<file path="config.mk">
export PLATFORM = asap7
export DESIGN_NAME = serial_subtractor_flat
export DESIGN_NICKNAME = d
export VERILOG_FILES = /design/src/rtl/serial_subtractor_if.sv /design/src/rtl/serial_subtractor.sv /design/src/flat_wrapper.sv
export SDC_FILE = /design/constraint.sdc
export NUM_CORES = 1
export LEC_CHECK = 0
export ABC_CLOCK_PERIOD_IN_PS = 270
export BUFFER_PORTS_ARGS = -buffer_cell BUFx4_ASAP7_75t_R
export CORE_ASPECT_RATIO = 1.2
export CORE_MARGIN = 1
export CORE_UTILIZATION = 50
export CORNER = TC
export DETAILED_ROUTE_END_ITERATION = 8
export PLACE_DENSITY = 0.74
export SYNTH_ARGS = -nofsm -noshare
export SYNTH_HDL_FRONTEND = slang
export SYNTH_SLANG_ARGS = --single-unit
</file>
<file path="constraint.sdc">
# times in ps, capacitances in fF
create_clock -name clk -period 270 [get_ports clk]
set_clock_uncertainty 20 [all_clocks]
set_input_delay 54 -clock clk [delete_from_list [all_inputs] [get_ports clk]]
set_output_delay 54 -clock clk [all_outputs]
set_load 5 [all_outputs]
</file>
<file path="src/rtl/serial_subtractor_if.sv">
// ---------------------------------------------------------------------------
// serial_subtractor_if
//
// Bundles the request/result signals of the bit-serial subtractor.
//
// Handshake: a request is accepted on the rising edge where start=1 and
// ready=1. start is ignored at every other edge. a and b are sampled only on
// that accepting edge. done is a one-cycle pulse. diff/borrow are valid from
// the done cycle until the next completion.
//
// Signals:
//   start      request strobe                      (master -> slave)
//   a, b       minuend / subtrahend, WIDTH bits    (master -> slave)
//   ready      block idle, can accept              (slave -> master)
//   busy       operation in progress               (slave -> master)
//   done       one-cycle completion pulse          (slave -> master)
//   diff       (a - b) mod 2^WIDTH                 (slave -> master)
//   borrow     1 iff a < b                         (slave -> master)
//   state_dbg  raw FSM state, for debug/checkers   (slave -> master)
// ---------------------------------------------------------------------------
interface serial_subtractor_if #(
    parameter int WIDTH = 4
) ();
    logic             start;
    logic [WIDTH-1:0] a;
    logic [WIDTH-1:0] b;
    logic             ready;
    logic             busy;
    logic             done;
    logic [WIDTH-1:0] diff;
    logic             borrow;
    logic [1:0]       state_dbg;

    modport master (
        output start, a, b,
        input  ready, busy, done, diff, borrow, state_dbg
    );

    modport slave (
        input  start, a, b,
        output ready, busy, done, diff, borrow, state_dbg
    );
endinterface

</file>
<file path="src/rtl/serial_subtractor.sv">
// ---------------------------------------------------------------------------
// serial_subtractor
//
// Bit-serial unsigned subtractor. It computes a - b LSB-first, one bit per
// clock, using a full-subtractor cell with a registered borrow. Each
// operation takes WIDTH+2 cycles from accept to the next possible accept.
//
// Ports:
//   clk     rising-edge clock
//   rst     asynchronous, active-high reset
//   io_bus  serial_subtractor_if.slave: start/a/b in,
//           ready/busy/done/diff/borrow/state_dbg out (all registered)
// ---------------------------------------------------------------------------
module serial_subtractor #(
    parameter int WIDTH = 4
) (
    input  logic                 clk,
    input  logic                 rst,
    serial_subtractor_if.slave   io_bus
);

    localparam int CW = (WIDTH > 2) ? $clog2(WIDTH) : 1;
    localparam logic [CW-1:0] LAST_BIT = CW'(WIDTH - 1);

    typedef enum logic [1:0] {
        S_IDLE  = 2'd0,
        S_SHIFT = 2'd1,
        S_DONE  = 2'd2
    } state_t;

    state_t           r_state;
    // Minuend and result share one register: each cycle the LSB (next
    // minuend bit) is consumed and the new difference bit enters at the MSB.
    // After WIDTH shifts it holds the whole difference.
    logic [WIDTH-1:0] r_a_res;
    logic [WIDTH-1:0] r_b;
    logic             r_br;
    logic [CW-1:0]    r_cnt;
    logic [WIDTH-1:0] r_diff;
    logic             r_borrow;
    logic             r_ready;
    logic             r_busy;
    logic             r_done;

    logic             w_a0;
    logic             w_b0;
    logic             w_d;
    logic             w_br_next;
    logic [WIDTH-1:0] w_res_next;

    // Full-subtractor cell.
    assign w_a0       = r_a_res[0];
    assign w_b0       = r_b[0];
    assign w_d        = w_a0 ^ w_b0 ^ r_br;
    assign w_br_next  = (~w_a0 & w_b0) | (~(w_a0 ^ w_b0) & r_br);
    assign w_res_next = {w_d, r_a_res[WIDTH-1:1]};

    always_ff @(posedge clk or posedge rst) begin
        if (rst) begin
            r_state  <= S_IDLE;
            r_a_res  <= '0;
            r_b      <= '0;
            r_br     <= 1'b0;
            r_cnt    <= '0;
            r_diff   <= '0;
            r_borrow <= 1'b0;
            r_ready  <= 1'b1;
            r_busy   <= 1'b0;
            r_done   <= 1'b0;
        end else begin
            case (r_state)
                S_IDLE: begin
                    if (io_bus.start) begin
                        r_a_res <= io_bus.a;
                        r_b     <= io_bus.b;
                        r_br    <= 1'b0;
                        r_cnt   <= '0;
                        r_state <= S_SHIFT;
                        r_ready <= 1'b0;
                        r_busy  <= 1'b1;
                    end
                end

                S_SHIFT: begin
                    r_a_res <= w_res_next;
                    r_b     <= {1'b0, r_b[WIDTH-1:1]};
                    r_br    <= w_br_next;
                    r_cnt   <= r_cnt + CW'(1);
                    // Results are published only here, so diff/borrow stay
                    // stable for the whole SHIFT phase.
                    if (r_cnt == LAST_BIT) begin
                        r_diff   <= w_res_next;
                        r_borrow <= w_br_next;
                        r_state  <= S_DONE;
                        r_busy   <= 1'b0;
                        r_done   <= 1'b1;
                    end
                end

                S_DONE: begin
                    r_state <= S_IDLE;
                    r_done  <= 1'b0;
                    r_ready <= 1'b1;
                end

                default: begin
                    r_state <= S_IDLE;
                    r_ready <= 1'b1;
                    r_busy  <= 1'b0;
                    r_done  <= 1'b0;
                end
            endcase
        end
    end

    assign io_bus.ready     = r_ready;
    assign io_bus.busy      = r_busy;
    assign io_bus.done      = r_done;
    assign io_bus.diff      = r_diff;
    assign io_bus.borrow    = r_borrow;
    assign io_bus.state_dbg = r_state;

endmodule

</file>
<file path="src/flat_wrapper.sv">
// flat-port wrapper written by rule: the top's interface ports become plain ports
module serial_subtractor_flat 
#(
    parameter int WIDTH = 4
)
  (clk, rst, io_bus_start, io_bus_a, io_bus_b, io_bus_ready, io_bus_busy, io_bus_done, io_bus_diff, io_bus_borrow, io_bus_state_dbg);
  serial_subtractor_if #(.WIDTH(WIDTH)) io_bus_i ();
  input  logic clk;
  input  logic rst;
  input wire logic [$bits(io_bus_i.start)-1:0] io_bus_start;
  input wire logic [$bits(io_bus_i.a)-1:0] io_bus_a;
  input wire logic [$bits(io_bus_i.b)-1:0] io_bus_b;
  output wire logic [$bits(io_bus_i.ready)-1:0] io_bus_ready;
  output wire logic [$bits(io_bus_i.busy)-1:0] io_bus_busy;
  output wire logic [$bits(io_bus_i.done)-1:0] io_bus_done;
  output wire logic [$bits(io_bus_i.diff)-1:0] io_bus_diff;
  output wire logic [$bits(io_bus_i.borrow)-1:0] io_bus_borrow;
  output wire logic [$bits(io_bus_i.state_dbg)-1:0] io_bus_state_dbg;
  assign io_bus_i.start = io_bus_start;
  assign io_bus_i.a = io_bus_a;
  assign io_bus_i.b = io_bus_b;
  assign io_bus_ready = io_bus_i.ready;
  assign io_bus_busy = io_bus_i.busy;
  assign io_bus_done = io_bus_i.done;
  assign io_bus_diff = io_bus_i.diff;
  assign io_bus_borrow = io_bus_i.borrow;
  assign io_bus_state_dbg = io_bus_i.state_dbg;
  serial_subtractor #(.WIDTH(WIDTH)) u_core (.clk(clk), .rst(rst), .io_bus(io_bus_i));
endmodule
</file>
<file path="asap7_excerpts/config.mk">
# Excerpt of asap7/config.mk
# The design's config.mk overrides what is set with ?=.
export DONT_USE_CELLS          = *x1p*_ASAP7* *xp*_ASAP7*
export DONT_USE_CELLS          += SDF* ICG*
export MIN_ROUTING_LAYER       ?= M2
export MIN_CLK_ROUTING_LAYER   ?= M4
export MAX_ROUTING_LAYER       ?= M7
</file>
<file path="asap7_excerpts/tech.lef">
# Excerpt of asap7/lef/asap7_tech_1x_201209.lef
LAYER M1
  TYPE ROUTING ;
  DIRECTION VERTICAL ;
  PITCH 0.036 ;
  WIDTH 0.018 ;
END M1
LAYER M2
  TYPE ROUTING ;
  DIRECTION HORIZONTAL ;
  WIDTH 0.018 ;
  PITCH 0.045 0.036 ;
END M2
LAYER M3
  TYPE ROUTING ;
  DIRECTION VERTICAL ;
  PITCH 0.036 ;
  WIDTH 0.018 ;
END M3
LAYER M4
  TYPE ROUTING ;
  DIRECTION HORIZONTAL ;
  PITCH 0.048 ;
  WIDTH 0.024 ;
END M4
LAYER M5
  TYPE ROUTING ;
  DIRECTION VERTICAL ;
  PITCH 0.048 ;
  WIDTH 0.024 ;
END M5
LAYER M6
  TYPE ROUTING ;
  DIRECTION HORIZONTAL ;
  PITCH 0.064 ;
  WIDTH 0.032 ;
END M6
LAYER M7
  TYPE ROUTING ;
  DIRECTION VERTICAL ;
  PITCH 0.064 ;
  WIDTH 0.032 ;
  TYPE ROUTING ;
  DIRECTION VERTICAL ;
END M7
# Excerpt of asap7/lef/asap7sc7p5t_28_R_1x_220121a.lef
SITE asap7sc7p5t
  CLASS CORE ;
  SIZE 0.054 BY 0.270 ;
END asap7sc7p5t
</file>
<file path="asap7_excerpts/setRC.tcl">
# Excerpt of asap7/setRC.tcl
# kohm/um and fF/um, for estimates until the routed wires are extracted.
set_layer_rc -layer M2 -resistance 4.62311E-02 -capacitance 1.84542E-01
set_layer_rc -layer M3 -resistance 3.63251E-02 -capacitance 1.53955E-01
set_layer_rc -layer M4 -resistance 2.03083E-02 -capacitance 1.89434E-01
set_layer_rc -layer M5 -resistance 1.93005E-02 -capacitance 1.71593E-01
set_layer_rc -layer M6 -resistance 1.18619E-02 -capacitance 1.76146E-01
set_layer_rc -layer M7 -resistance 1.25311E-02 -capacitance 1.47030E-01
set_wire_rc -signal -resistance 3.23151E-02 -capacitance 1.73323E-01
set_wire_rc -clock -resistance 5.13971E-02 -capacitance 1.44549E-01
</file>
<file path="asap7_excerpts/cells.lib">
/* An excerpt, not the whole library; the values are those that the flow read. Cells: for some kinds
   of gate, the type with the most total area after synthesis of the first run. Some cells of the
   worst setup path after synthesis of the first run are included. Some of that path's arcs have
   their delay table, with only the index points near the path's slews and loads. Further tables are
   examples, with their first few index points only. Units and nominal conditions, the same in each
   file, are given once. Everything else is left out. */
/* asap7/lib/NLDM/asap7sc7p5t_AO_RVT_TT_nldm_211120.lib.gz */
library (asap7sc7p5t_AO_RVT_TT_nldm_211120) {
  delay_model : table_lookup;
  capacitive_load_unit (1,ff);
  leakage_power_unit : "1pW";
  time_unit : "1ps";
  voltage_unit : "1V";
  nom_temperature : 25;
  nom_voltage : 0.7;
  operating_conditions (PVT_0P7V_25C) {
    process : 1;
    temperature : 25;
    voltage : 0.7;
  }
  cell (AOI211x1_ASAP7_75t_R) {
    area : 0.17496;
    leakage_power () {
      value : 89.8689;
    }
    pin (Y) {
      direction : output;
      function : "(!A1 * !B * !C) + (!A2 * !B * !C)";
    }
    pin (A1) {
      direction : input;
      capacitance : 0.821352;
      rise_capacitance : 0.813361;
      fall_capacitance : 0.821352;
    }
    pin (A2) {
      direction : input;
      capacitance : 0.905058;
      rise_capacitance : 0.889274;
      fall_capacitance : 0.905058;
    }
    pin (B) {
      direction : input;
      capacitance : 0.880672;
      rise_capacitance : 0.866963;
      fall_capacitance : 0.880672;
    }
    pin (C) {
      direction : input;
      capacitance : 0.96419;
      rise_capacitance : 0.96419;
      fall_capacitance : 0.96351;
    }
  }
}
/* asap7/lib/NLDM/asap7sc7p5t_INVBUF_RVT_TT_nldm_220122.lib.gz */
library (asap7sc7p5t_INVBUF_RVT_TT_nldm_211120) {
  lu_table_template (delay_template_7x7_x1) {
    variable_1 : input_net_transition;
    variable_2 : total_output_net_capacitance;
  }
  cell (BUFx2_ASAP7_75t_R) {
    area : 0.0729;
    leakage_power () {
      value : 136.426;
    }
    pin (Y) {
      direction : output;
      function : "A";
    }
    pin (A) {
      direction : input;
      capacitance : 0.534279;
      rise_capacitance : 0.534279;
      fall_capacitance : 0.53423;
    }
  }
  cell (INVx1_ASAP7_75t_R) {
    area : 0.04374;
    leakage_power () {
      value : 51.1588;
    }
    pin (Y) {
      direction : output;
      function : "!A";
    }
    pin (A) {
      direction : input;
      capacitance : 0.619928;
      rise_capacitance : 0.619928;
      fall_capacitance : 0.619647;
    }
  }
  cell (INVx5_ASAP7_75t_R) {
    area : 0.10206;
    pin (Y) {
      direction : output;
      function : "!A";
      timing () {
        related_pin : "A";
        timing_sense : negative_unate;
        timing_type : combinational;
        cell_rise (delay_template_7x7_x1) {
          index_1 ("20, 40");
          index_2 ("2.88, 5.76");
          values ( \
            "10.396, 13.6322", \
            "13.8627, 18.4145" \
          );
        }
      }
    }
    pin (A) {
      direction : input;
      capacitance : 2.90749;
      rise_capacitance : 2.90695;
      fall_capacitance : 2.90749;
    }
  }
}
/* asap7/lib/NLDM/asap7sc7p5t_OA_RVT_TT_nldm_211120.lib.gz */
library (asap7sc7p5t_OA_RVT_TT_nldm_211120) {
  lu_table_template (delay_template_7x7_x1) {
    variable_1 : input_net_transition;
    variable_2 : total_output_net_capacitance;
  }
  cell (OA21x2_ASAP7_75t_R) {
    area : 0.10206;
    pin (Y) {
      direction : output;
      function : "(A1 * B) + (A2 * B)";
      timing () {
        related_pin : "A2";
        timing_sense : positive_unate;
        timing_type : combinational;
        cell_rise (delay_template_7x7_x1) {
          index_1 ("10, 20");
          index_2 ("1.44, 2.88, 5.76");
          values ( \
            "21.9589, 25.6327, 31.9927", \
            "25.0815, 28.7889, 35.1427" \
          );
        }
      }
    }
    pin (A1) {
      direction : input;
      capacitance : 0.554684;
      rise_capacitance : 0.547145;
      fall_capacitance : 0.554684;
    }
    pin (A2) {
      direction : input;
      capacitance : 0.584891;
      rise_capacitance : 0.583924;
      fall_capacitance : 0.584891;
    }
    pin (B) {
      direction : input;
      capacitance : 0.572654;
      rise_capacitance : 0.572654;
      fall_capacitance : 0.565111;
    }
  }
}
/* asap7/lib/NLDM/asap7sc7p5t_SEQ_RVT_TT_nldm_220123.lib */
library (asap7sc7p5t_SEQ_RVT_TT_nldm_220123) {
  lu_table_template (delay_template_7x7) {
    variable_1 : input_net_transition;
    variable_2 : total_output_net_capacitance;
  }
  power_lut_template (passive_power_template_7x1) {
    variable_1 : input_transition_time;
  }
  cell (DFFASRHQNx1_ASAP7_75t_R) {
    area : 0.37908;
    leakage_power () {
      value : 288.555;
    }
    pin (QN) {
      direction : output;
      function : "IQN";
      timing () {
        related_pin : "CLK";
        timing_sense : non_unate;
        timing_type : rising_edge;
        cell_fall (delay_template_7x7) {
          index_1 ("5, 10");
          index_2 ("2.88, 5.76");
          values ( \
            "67.2161, 80.6453", \
            "68.9454, 82.3745" \
          );
        }
      }
    }
    pin (CLK) {
      direction : input;
      capacitance : 0.462899;
      rise_capacitance : 0.462899;
      fall_capacitance : 0.461096;
      internal_power () {
        when : "(!D * !RESETN * !SETN * !QN)";
        rise_power (passive_power_template_7x1) {
          index_1 ("5, 10, 20");
          values ( \
            "0.267014, 0.264108, 0.259228" \
          );
        }
      }
    }
    pin (D) {
      direction : input;
      capacitance : 0.561679;
      rise_capacitance : 0.561679;
      fall_capacitance : 0.558755;
    }
    pin (RESETN) {
      direction : input;
      capacitance : 0.73979;
      rise_capacitance : 0.73979;
      fall_capacitance : 0.737324;
    }
    pin (SETN) {
      direction : input;
      capacitance : 1.07945;
      rise_capacitance : 1.07724;
      fall_capacitance : 1.07945;
    }
    ff (IQN,IQNN) {
      clear : "!SETN";
      clocked_on : "CLK";
      next_state : "!D";
      preset : "!RESETN";
    }
  }
}
/* asap7/lib/NLDM/asap7sc7p5t_SIMPLE_RVT_TT_nldm_211120.lib.gz */
library (asap7sc7p5t_SIMPLE_RVT_TT_nldm_211120) {
  lu_table_template (delay_template_7x7_x1) {
    variable_1 : input_net_transition;
    variable_2 : total_output_net_capacitance;
  }
  cell (AND3x1_ASAP7_75t_R) {
    area : 0.08748;
    leakage_power () {
      value : 100.76;
    }
    pin (Y) {
      direction : output;
      function : "(A * B * C)";
    }
    pin (A) {
      direction : input;
      capacitance : 0.589755;
      rise_capacitance : 0.589102;
      fall_capacitance : 0.589755;
    }
    pin (B) {
      direction : input;
      capacitance : 0.553015;
      rise_capacitance : 0.553015;
      fall_capacitance : 0.541101;
    }
    pin (C) {
      direction : input;
      capacitance : 0.55229;
      rise_capacitance : 0.55229;
      fall_capacitance : 0.539277;
    }
  }
  cell (OR2x2_ASAP7_75t_R) {
    area : 0.08748;
    pin (Y) {
      direction : output;
      function : "(A) + (B)";
      timing () {
        related_pin : "A";
        timing_sense : positive_unate;
        timing_type : combinational;
        cell_fall (delay_template_7x7_x1) {
          index_1 ("20, 40, 80");
          index_2 ("1.44, 2.88");
          values ( \
            "27.2694, 30.695", \
            "31.9169, 35.3714", \
            "38.7276, 42.3863" \
          );
        }
      }
    }
    pin (A) {
      direction : input;
      capacitance : 0.506717;
      rise_capacitance : 0.495458;
      fall_capacitance : 0.506717;
    }
    pin (B) {
      direction : input;
      capacitance : 0.520764;
      rise_capacitance : 0.520764;
      fall_capacitance : 0.519559;
    }
  }
  cell (OR3x2_ASAP7_75t_R) {
    area : 0.10206;
    pin (Y) {
      direction : output;
      function : "(A) + (B) + (C)";
      timing () {
        related_pin : "C";
        timing_sense : positive_unate;
        timing_type : combinational;
        cell_fall (delay_template_7x7_x1) {
          index_1 ("10, 20, 40");
          index_2 ("2.88, 5.76, 11.52");
          values ( \
            "40.3225, 46.9183, 57.9874", \
            "42.3487, 48.9779, 60.0371", \
            "46.2295, 52.843, 63.8436" \
          );
        }
      }
    }
    pin (A) {
      direction : input;
      capacitance : 0.59146;
      rise_capacitance : 0.59146;
      fall_capacitance : 0.590717;
    }
    pin (B) {
      direction : input;
      capacitance : 0.551112;
      rise_capacitance : 0.539741;
      fall_capacitance : 0.551112;
    }
    pin (C) {
      direction : input;
      capacitance : 0.58047;
      rise_capacitance : 0.568895;
      fall_capacitance : 0.58047;
    }
  }
}
</file>
Cells and area after synthesis of the first run, for the excerpt's cell types
{"cell": "DFFASRHQNx1", "count": 21, "total_area_um2": 7.961}
{"cell": "AOI211x1", "count": 7, "total_area_um2": 1.225}
{"cell": "INVx1", "count": 25, "total_area_um2": 1.094}
{"cell": "AND3x1", "count": 9, "total_area_um2": 0.787}
{"cell": "BUFx2", "count": 3, "total_area_um2": 0.219}
{"cell": "OA21x2", "count": 2, "total_area_um2": 0.204}
{"cell": "OR2x2", "count": 2, "total_area_um2": 0.175}
{"cell": "INVx5", "count": 1, "total_area_um2": 0.102}
{"cell": "OR3x2", "count": 1, "total_area_um2": 0.102}
{"cell": "types not in the excerpt (16)", "count": 35, "total_area_um2": 3.835}
{"cell": "total", "count": 106, "total_area_um2": 15.703}

Worst setup path after synthesis of the first run, arc by arc
OpenSTA, ideal clock, no wires.
{"block": "synth_launch", "kind": "reg2reg", "launch_clk_at_ps": 0.0}
{"cell": "DFFASRHQNx1", "pins": "CLK->QN", "edge_in_out": "rise->fall", "input_slew_ps": 0.0, "fanout": 6, "output_load_fF": 3.90, "cell_delay_ps": 70.2, "t_out_ps": 70.2}
{"cell": "OR2x2", "pins": "A->Y", "edge_in_out": "fall->fall", "input_slew_ps": 44.6, "fanout": 4, "output_load_fF": 2.18, "cell_delay_ps": 34.5, "t_out_ps": 104.7}
{"cell": "OR3x2", "pins": "C->Y", "edge_in_out": "fall->fall", "input_slew_ps": 14.4, "fanout": 4, "output_load_fF": 5.79, "cell_delay_ps": 47.9, "t_out_ps": 152.6}
{"cell": "INVx5", "pins": "A->Y", "edge_in_out": "fall->rise", "input_slew_ps": 29.5, "fanout": 3, "output_load_fF": 1.73, "cell_delay_ps": 10.5, "t_out_ps": 163.1}
{"cell": "OA21x2", "pins": "A2->Y", "edge_in_out": "rise->rise", "input_slew_ps": 11.3, "fanout": 1, "output_load_fF": 0.56, "cell_delay_ps": 20.1, "t_out_ps": 183.2}
{"block": "synth_path_end", "t_arrival_ps": 183.2, "required_ps": 231.0, "slack_ps": 47.8}

==> flow_summary.yaml, run 1 <==
sta:
  final_hold_viol_count: 0
  finalCritPeriodShare: 0.959
  drv_slew: 0
  hold_ws_ps: 14.0
  rsz0062_at_grt: "false"
  slew_headroom: 0.799
  post-route-min-period_ps: 259
  tightest_slew_ps: 64.3
  setup_ws_ps: 11.0
  tns_ps: 0
  fmax_mhz: 3860
  setup_violations: 0
synth:
  netlist.area_leader.share: 0.507
  yosysTopAreaCell: "DFFASRHQNx1"
  syn_area_per_cell_sq_um: 0.148
  synth.ff_latch_count: 21
  synth.area.top_cells: "DFFASRHQNx1 (51%), AOI211x1 (7.8%), INVx1 (7.0%), AO32x1 (6.7%), AND3x1 (5.0%)"
  synth_cell_types: 25
  ys_warn_count: 1
  syn_area_sq_um: 15.7
  synthCells: 106
  synth_seq_area_share: 0.507
floorplan:
  ios: 21
  coreArea_sq_um: 30.2
  die_h_um: 8.14
  initial_core_util: 0.521
  dieArea_sq_um: 57.9
  num_rows: 22
  die_w_um: 7.12
global_route:
  grt_usage: 0.0670
  grt_max_degree: 22
  overflow: 0
  grt_pass1_vias: 1116
  grt_pass1_wl_um: 497
power:
  power-per-cell-area_nw_per_um2: 24900
  leakagePower_nw: 12.6
  ir_drop_mv: 13.3
setup_path:
  critPathSlowestCell: "DFFASRHQNx1"
  r2r_start: "u_core.r_b[0]$_DFFE_PP0P_"
  end_kind: "output port"
  arrival_ps: 185
  critical_path_class: "register to output port"
  cp_top_family: "flip-flops"
  start_kind: "register"
  path_buf_inv: 2
  required_ps: 196
  worstRegToRegCells: 4
  r2r_end: "u_core.io_bus.diff[3]$_DFFE_PP0P_"
  reg2reg_setup_slack_ps: 29
  critical_path.max_fanout: 8
  slowest_delay_ps: 75
  crit_chain: "INVx2 -> BUFx4"
min_path:
  hold_depth: 3
  hp-start: "io_bus_start"
  min_to: "u_core.io_bus.ready$_DFFE_PP1P_"
  hold_path_class: "input pin to register"
status:
  outcome: "completed"
cells_and_area:
  regArea_sq_um: 7.96
  antenna_cells: 0
  nFillCells: 166
  drive_above_1_share: 0.272
  multi_input_area_sq_um: 6.14
  fin_cells: 195
  area_growth_pct: 29.5
  fin_nets: 164
  final_cell_area_sq_um: 20.3
routing:
  routed_wl_um: 296
  vias: 1158
  drtAntennaViolNets: 0
  drc: 0
  drt_iter0_drc: 11
  drt_pass1_iterations: 2
  viasPerCell: 5.94
  wl_per_cell_um: 1.52
clocking:
  tritoncts: "built"
  cts_buffer_depth: 2
  clkSinkCount: 21
  htreeDepth: 1
  clk_latency_ps: 47
  hold_buffers: 0
  cts_made_buffers: 3
  clockRootBuffer: "BUFx2"
  clk_pin_slew_ps: 35
placement:
  place_area_sq_um: 19.9
  place_congestion: 0.497
  placed_cells: 190
  dp_hpwl_um: 234
  io_buffers: 20
  dpl_worst_slack_ps: 34.8
flow_run:
  maxCapViolCount: 0
per-stage QoR:
stage          total power [mW]  utilization
2_1_floorplan             0.399            -
3_3_place_gp              0.459        0.662
3_5_place_dp              0.465        0.662
4_1_cts                   0.508        0.675
5_1_grt                   0.524        0.675
6_report                  0.506        0.675
sequential cells by signal, indices dropped and copies added, names as in the netlist:
name,cells
u_core.io_bus.done,1
u_core.io_bus.diff,4
u_core.r_br,1
u_core.r_b,4
u_core.io_bus.ready,1
u_core.r_cnt,2
u_core.io_bus.borrow,1
u_core.r_a_res,4
u_core.io_bus.busy,1
u_core.io_bus.state_dbg,2
cells in the final DEF (no fill, tap or decap):
master / Yosys / routed
AND2x2: 2 / 2
AND3x1: 9 / 9
AND4x1: 4 / 4
AO211x2: 1 / 1
AO21x1: 3 / 3
AO22x1: 2 / 2
AO32x1: 9 / 9
AOI211x1: 7 / 7
AOI21x1: 4 / 4
BUFx2: 3 / 4
BUFx3: 1 / 5
BUFx4: 0 / 20
DFFASRHQNx1: 21 / 21
FAx1: 1 / 1
INVx1: 25 / 24
INVx2: 1 / 2
INVx5: 1 / 1
NAND2x1: 1 / 1
NOR2x1: 1 / 1
OA211x2: 1 / 1
OA21x2: 2 / 2
OR2x2: 2 / 2
OR3x1: 1 / 1
OR3x2: 1 / 1
OR4x1: 2 / 2
TIEHIx1: 1 / 21
power breakdown:
| group | internal (mW) | leakage, nW | switching [mW] |
|---|---|---|---|
| combinational | 0.120 | 8.54 | 0.149 |
| clock | 0.0152 | 0.273 | 0.0268 |
| sequential | 0.158 | 3.76 | 0.0374 |
worst min-delay path, cell delays in order:
cell and delay [ps]:
BUFx4 21, AO21x1 18, NAND2x1 8
metal layers:
metal / vias up / track usage / wire [um]
M5: 0 / 0.0296 / 13
M2: 625 / 0.133 / 96
M7: - / 0 / 0
M1: 433 / - / -
M4: 15 / 0.0217 / 29
M6: 0 / 0 / 0
M3: 85 / 0.141 / 158
final cells by class:
class                   instances  area share
flip-flops and latches         21       0.391
multi-input cells              53       0.302
repair buffers                 25       0.122
well taps                      44      0.0631
inverters                      27      0.0624
tie cells                      21      0.0452
clock buffers                   4      0.0143
worst max path at each step:
| stage | startpoint | cells past startpoint | to |
|---|---|---|---|
| 5_1_grt | u_core.io_bus.state_dbg[1]$_DFFE_PP0P_ | 2 | io_bus_state_dbg[1] |
| 2_1_floorplan | u_core.r_cnt[0]$_DFFE_PP0P_ | 4 | u_core.io_bus.borrow$_DFFE_PP0P_ |
| 3_3_place_gp | u_core.r_b[0]$_DFFE_PP0P_ | 4 | u_core.io_bus.diff[3]$_DFFE_PP0P_ |
| 4_1_cts | u_core.io_bus.state_dbg[1]$_DFFE_PP0P_ | 2 | io_bus_state_dbg[1] |
| 3_5_place_dp | u_core.r_b[0]$_DFFE_PP0P_ | 4 | u_core.io_bus.diff[3]$_DFFE_PP0P_ |
| 6_report | u_core.io_bus.state_dbg[1]$_DFFE_PP0P_ | 2 | io_bus_state_dbg[1] |
kinds of logic (layout without fill, tap and decap cells):
| logic type | after synthesis | count (layout) | share of synthesized area |
|---|---|---|---|
| compound gates | 29 | 29 | 0.243 |
| buf+inv | 31 | 56 | 0.0994 |
| fa+ha+maj | 1 | 1 | 0.0130 |
| simple gates | 23 | 23 | 0.135 |
| flops | 21 | 21 | 0.507 |
| other cells | 1 | 21 | 0.00279 |
cell usage after synthesis:
cell and n:
INVx1 25, DFFASRHQNx1 21, AND3x1 9, AO32x1 9, AOI211x1 7, AND4x1 4, AOI21x1 4, AO21x1 3
BUFx2 3, AND2x2 2, AO22x1 2, OA21x2 2, OR2x2 2, OR4x1 2, AO211x2 1, BUFx3 1
FAx1 1, INVx2 1, INVx5 1, NAND2x1 1, NOR2x1 1, OA211x2 1, OR3x1 1, OR3x2 1
TIEHIx1 1
repair_timing:
| item | in CTS | in global routing |
|---|---|---|
| endpoints found under the hold margin | 0 | 0 |
| resized for setup | 1 | 0 |
| setup buffers | 1 | 0 |
| setup endpoints to repair | 2 | 0 |
Power figures use the tool's default switching activity.
==> inputs of run 2 (changes only) <==
Settings changed: CORE_UTILIZATION 50 to 55, PLACE_DENSITY 0.74 to 0.8.
==> flow_summary.yaml, run 2 (synthesis results as in run 1) <==
status:
  outcome: "completed"
setup_path:
  end_kind: "output port"
  critical_path.max_fanout: 9
  critical_path_class: "register to output port"
  startpoint: "u_core.io_bus.state_dbg[1]$_DFFE_PP0P_"
  worstRegToRegCells: 5
  start_kind: "register"
  r2r_start: "u_core.io_bus.state_dbg[0]$_DFFE_PP0P_"
  reg2reg_setup_slack_ps: 18
  r2r_end: "u_core.io_bus.borrow$_DFFE_PP0P_"
  arrival_ps: 184
  required_ps: 196
floorplan:
  initial_core_util: 0.576
  coreArea_sq_um: 27.3
  die_w_um: 6.88
  dieArea_sq_um: 54.0
  ios: 21
  die_h_um: 7.85
  num_rows: 21
global_route:
  gr-usage-m2: 0.140
  grt_util_m4: 0.0135
  top_usage_layer: "M3"
  grt_usage: 0.0701
  overflow: 0
  grt_pass1_wl_um: 486
  use_m3: 0.160
  grt_pass1_vias: 1092
  grt_max_degree: 21
power:
  swShare: 0.422
  power_frac_clock: 0.083
  power-per-cell-area_nw_per_um2: 24900
  internal_power_mw: 0.292
  leakagePower_nw: 12.6
  power_frac_comb: 0.533
  p_switching_mw: 0.213
  ir_drop_mv: 14.2
  pwr-share-seq: 0.384
flow_run:
  maxCapViolCount: 0
clocking:
  htreeDepth: 1
  clk_latency_ps: 47
  clockRootBuffer: "BUFx2"
  cts_made_buffers: 3
  clkSinkCount: 21
  tritoncts: "built"
  cts_buffer_depth: 2
  clk_pin_slew_ps: 34
cells_and_area:
  area_growth_pct: 29.2
  antenna_cells: 0
  fin_util: 0.744
  fin_cells: 193
  fin_nets: 164
  drive_above_1_share: 0.272
  layout_common_cells: "INVx1 (24), DFFASRHQNx1 (21), TIEHIx1 (21)"
  final_common_cell: "INVx1"
routing:
  routed_wl_um: 291
  drt_iter0_drc: 18
  vias: 1150
  wl_per_cell_um: 1.51
  drc: 0
  drt_pass1_iterations: 2
  viasPerCell: 5.96
  drtAntennaViolNets: 0
min_path:
  hold_path_class: "input pin to async pin"
sta:
  tightest_slew_ps: 77.3
  post-route-min-period_ps: 258
  final_hold_viol_count: 0
  fmax_mhz: 3880
  slew_headroom: 0.759
  hold_ws_ps: 3.07
  rsz0062_at_grt: "false"
  setup_violations: 0
  setup_ws_ps: 12.5
  drv_slew: 0
  tns_ps: 0
  finalCritPeriodShare: 0.954
placement:
  dpl_worst_slack_ps: 36.6
  placed_cells: 188
  dp_hpwl_um: 232
  io_buffers: 20
  place_congestion: 0.490
## run 2: cell counts in the layout (fill, tap and decap cells not counted)
Identical to the previous run, type by type.
## run 2: worst max-delay path by stage
stage / slack (ps) / cells past startpoint / endpoint
CTS: 4 / 2 / io_bus_state_dbg[0]
global route: 8 / 2 / io_bus_state_dbg[1]
detailed placement: 37 / 4 / u_core.io_bus.borrow$_DFFE_PP0P_
global placement: 41 / 4 / u_core.io_bus.diff[3]$_DFFE_PP0P_
floorplan: 48 / 4 / u_core.io_bus.borrow$_DFFE_PP0P_
finish: 12 / 2 / io_bus_state_dbg[1]
## run 2: metrics by stage
| stage | area (sq um) | total power, mW |
|---|---|---|
| global placement | 19.9 | 0.458 |
| floorplan | 16.6 | 0.399 |
| finish | 20.3 | 0.506 |
| CTS | 20.2 | 0.504 |
| detailed placement | 19.9 | 0.463 |
| global route | 20.3 | 0.523 |
## run 2: area by class of cell
type	instances	area [sq um]
clock buffer	4	0.292
multi-input combinational	53	6.14
sequential	21	7.96
tap	42	1.22
tie	21	0.919
fill	145	6.97
timing repair buffer	25	2.48
inverter	27	1.27
## run 2: power groups by stage
stage          Combinational (mW)  Clock (mW)  Sequential (mW)
3_3_place_gp                0.261           0            0.197
2_1_floorplan               0.206           0            0.193
5_1_grt                     0.281      0.0446            0.197
4_1_cts                     0.266      0.0422            0.196
6_report                    0.270      0.0418            0.194
3_5_place_dp                0.264           0            0.199
## run 2: timing repair
action / CTS / global route
hold buffers: 0 / 0
resized for setup: 1 / 0
setup endpoints to repair: 1 / 1
endpoints found under the hold margin: 0 / 0
setup buffers: 0 / 1
## run 2: layer usage
metal / wire length, um / up-vias
M1: - / 433
M2: 101 / 630
M3: 157 / 74
M4: 20 / 13
M5: 11 / 0
M6: 0 / 0
M7: 0 / -
## run 2: worst max-delay path, cell delays in order, from the launching register on
cell and delay, ps:
DFFASRHQNx1 72, INVx2 27, BUFx4 37
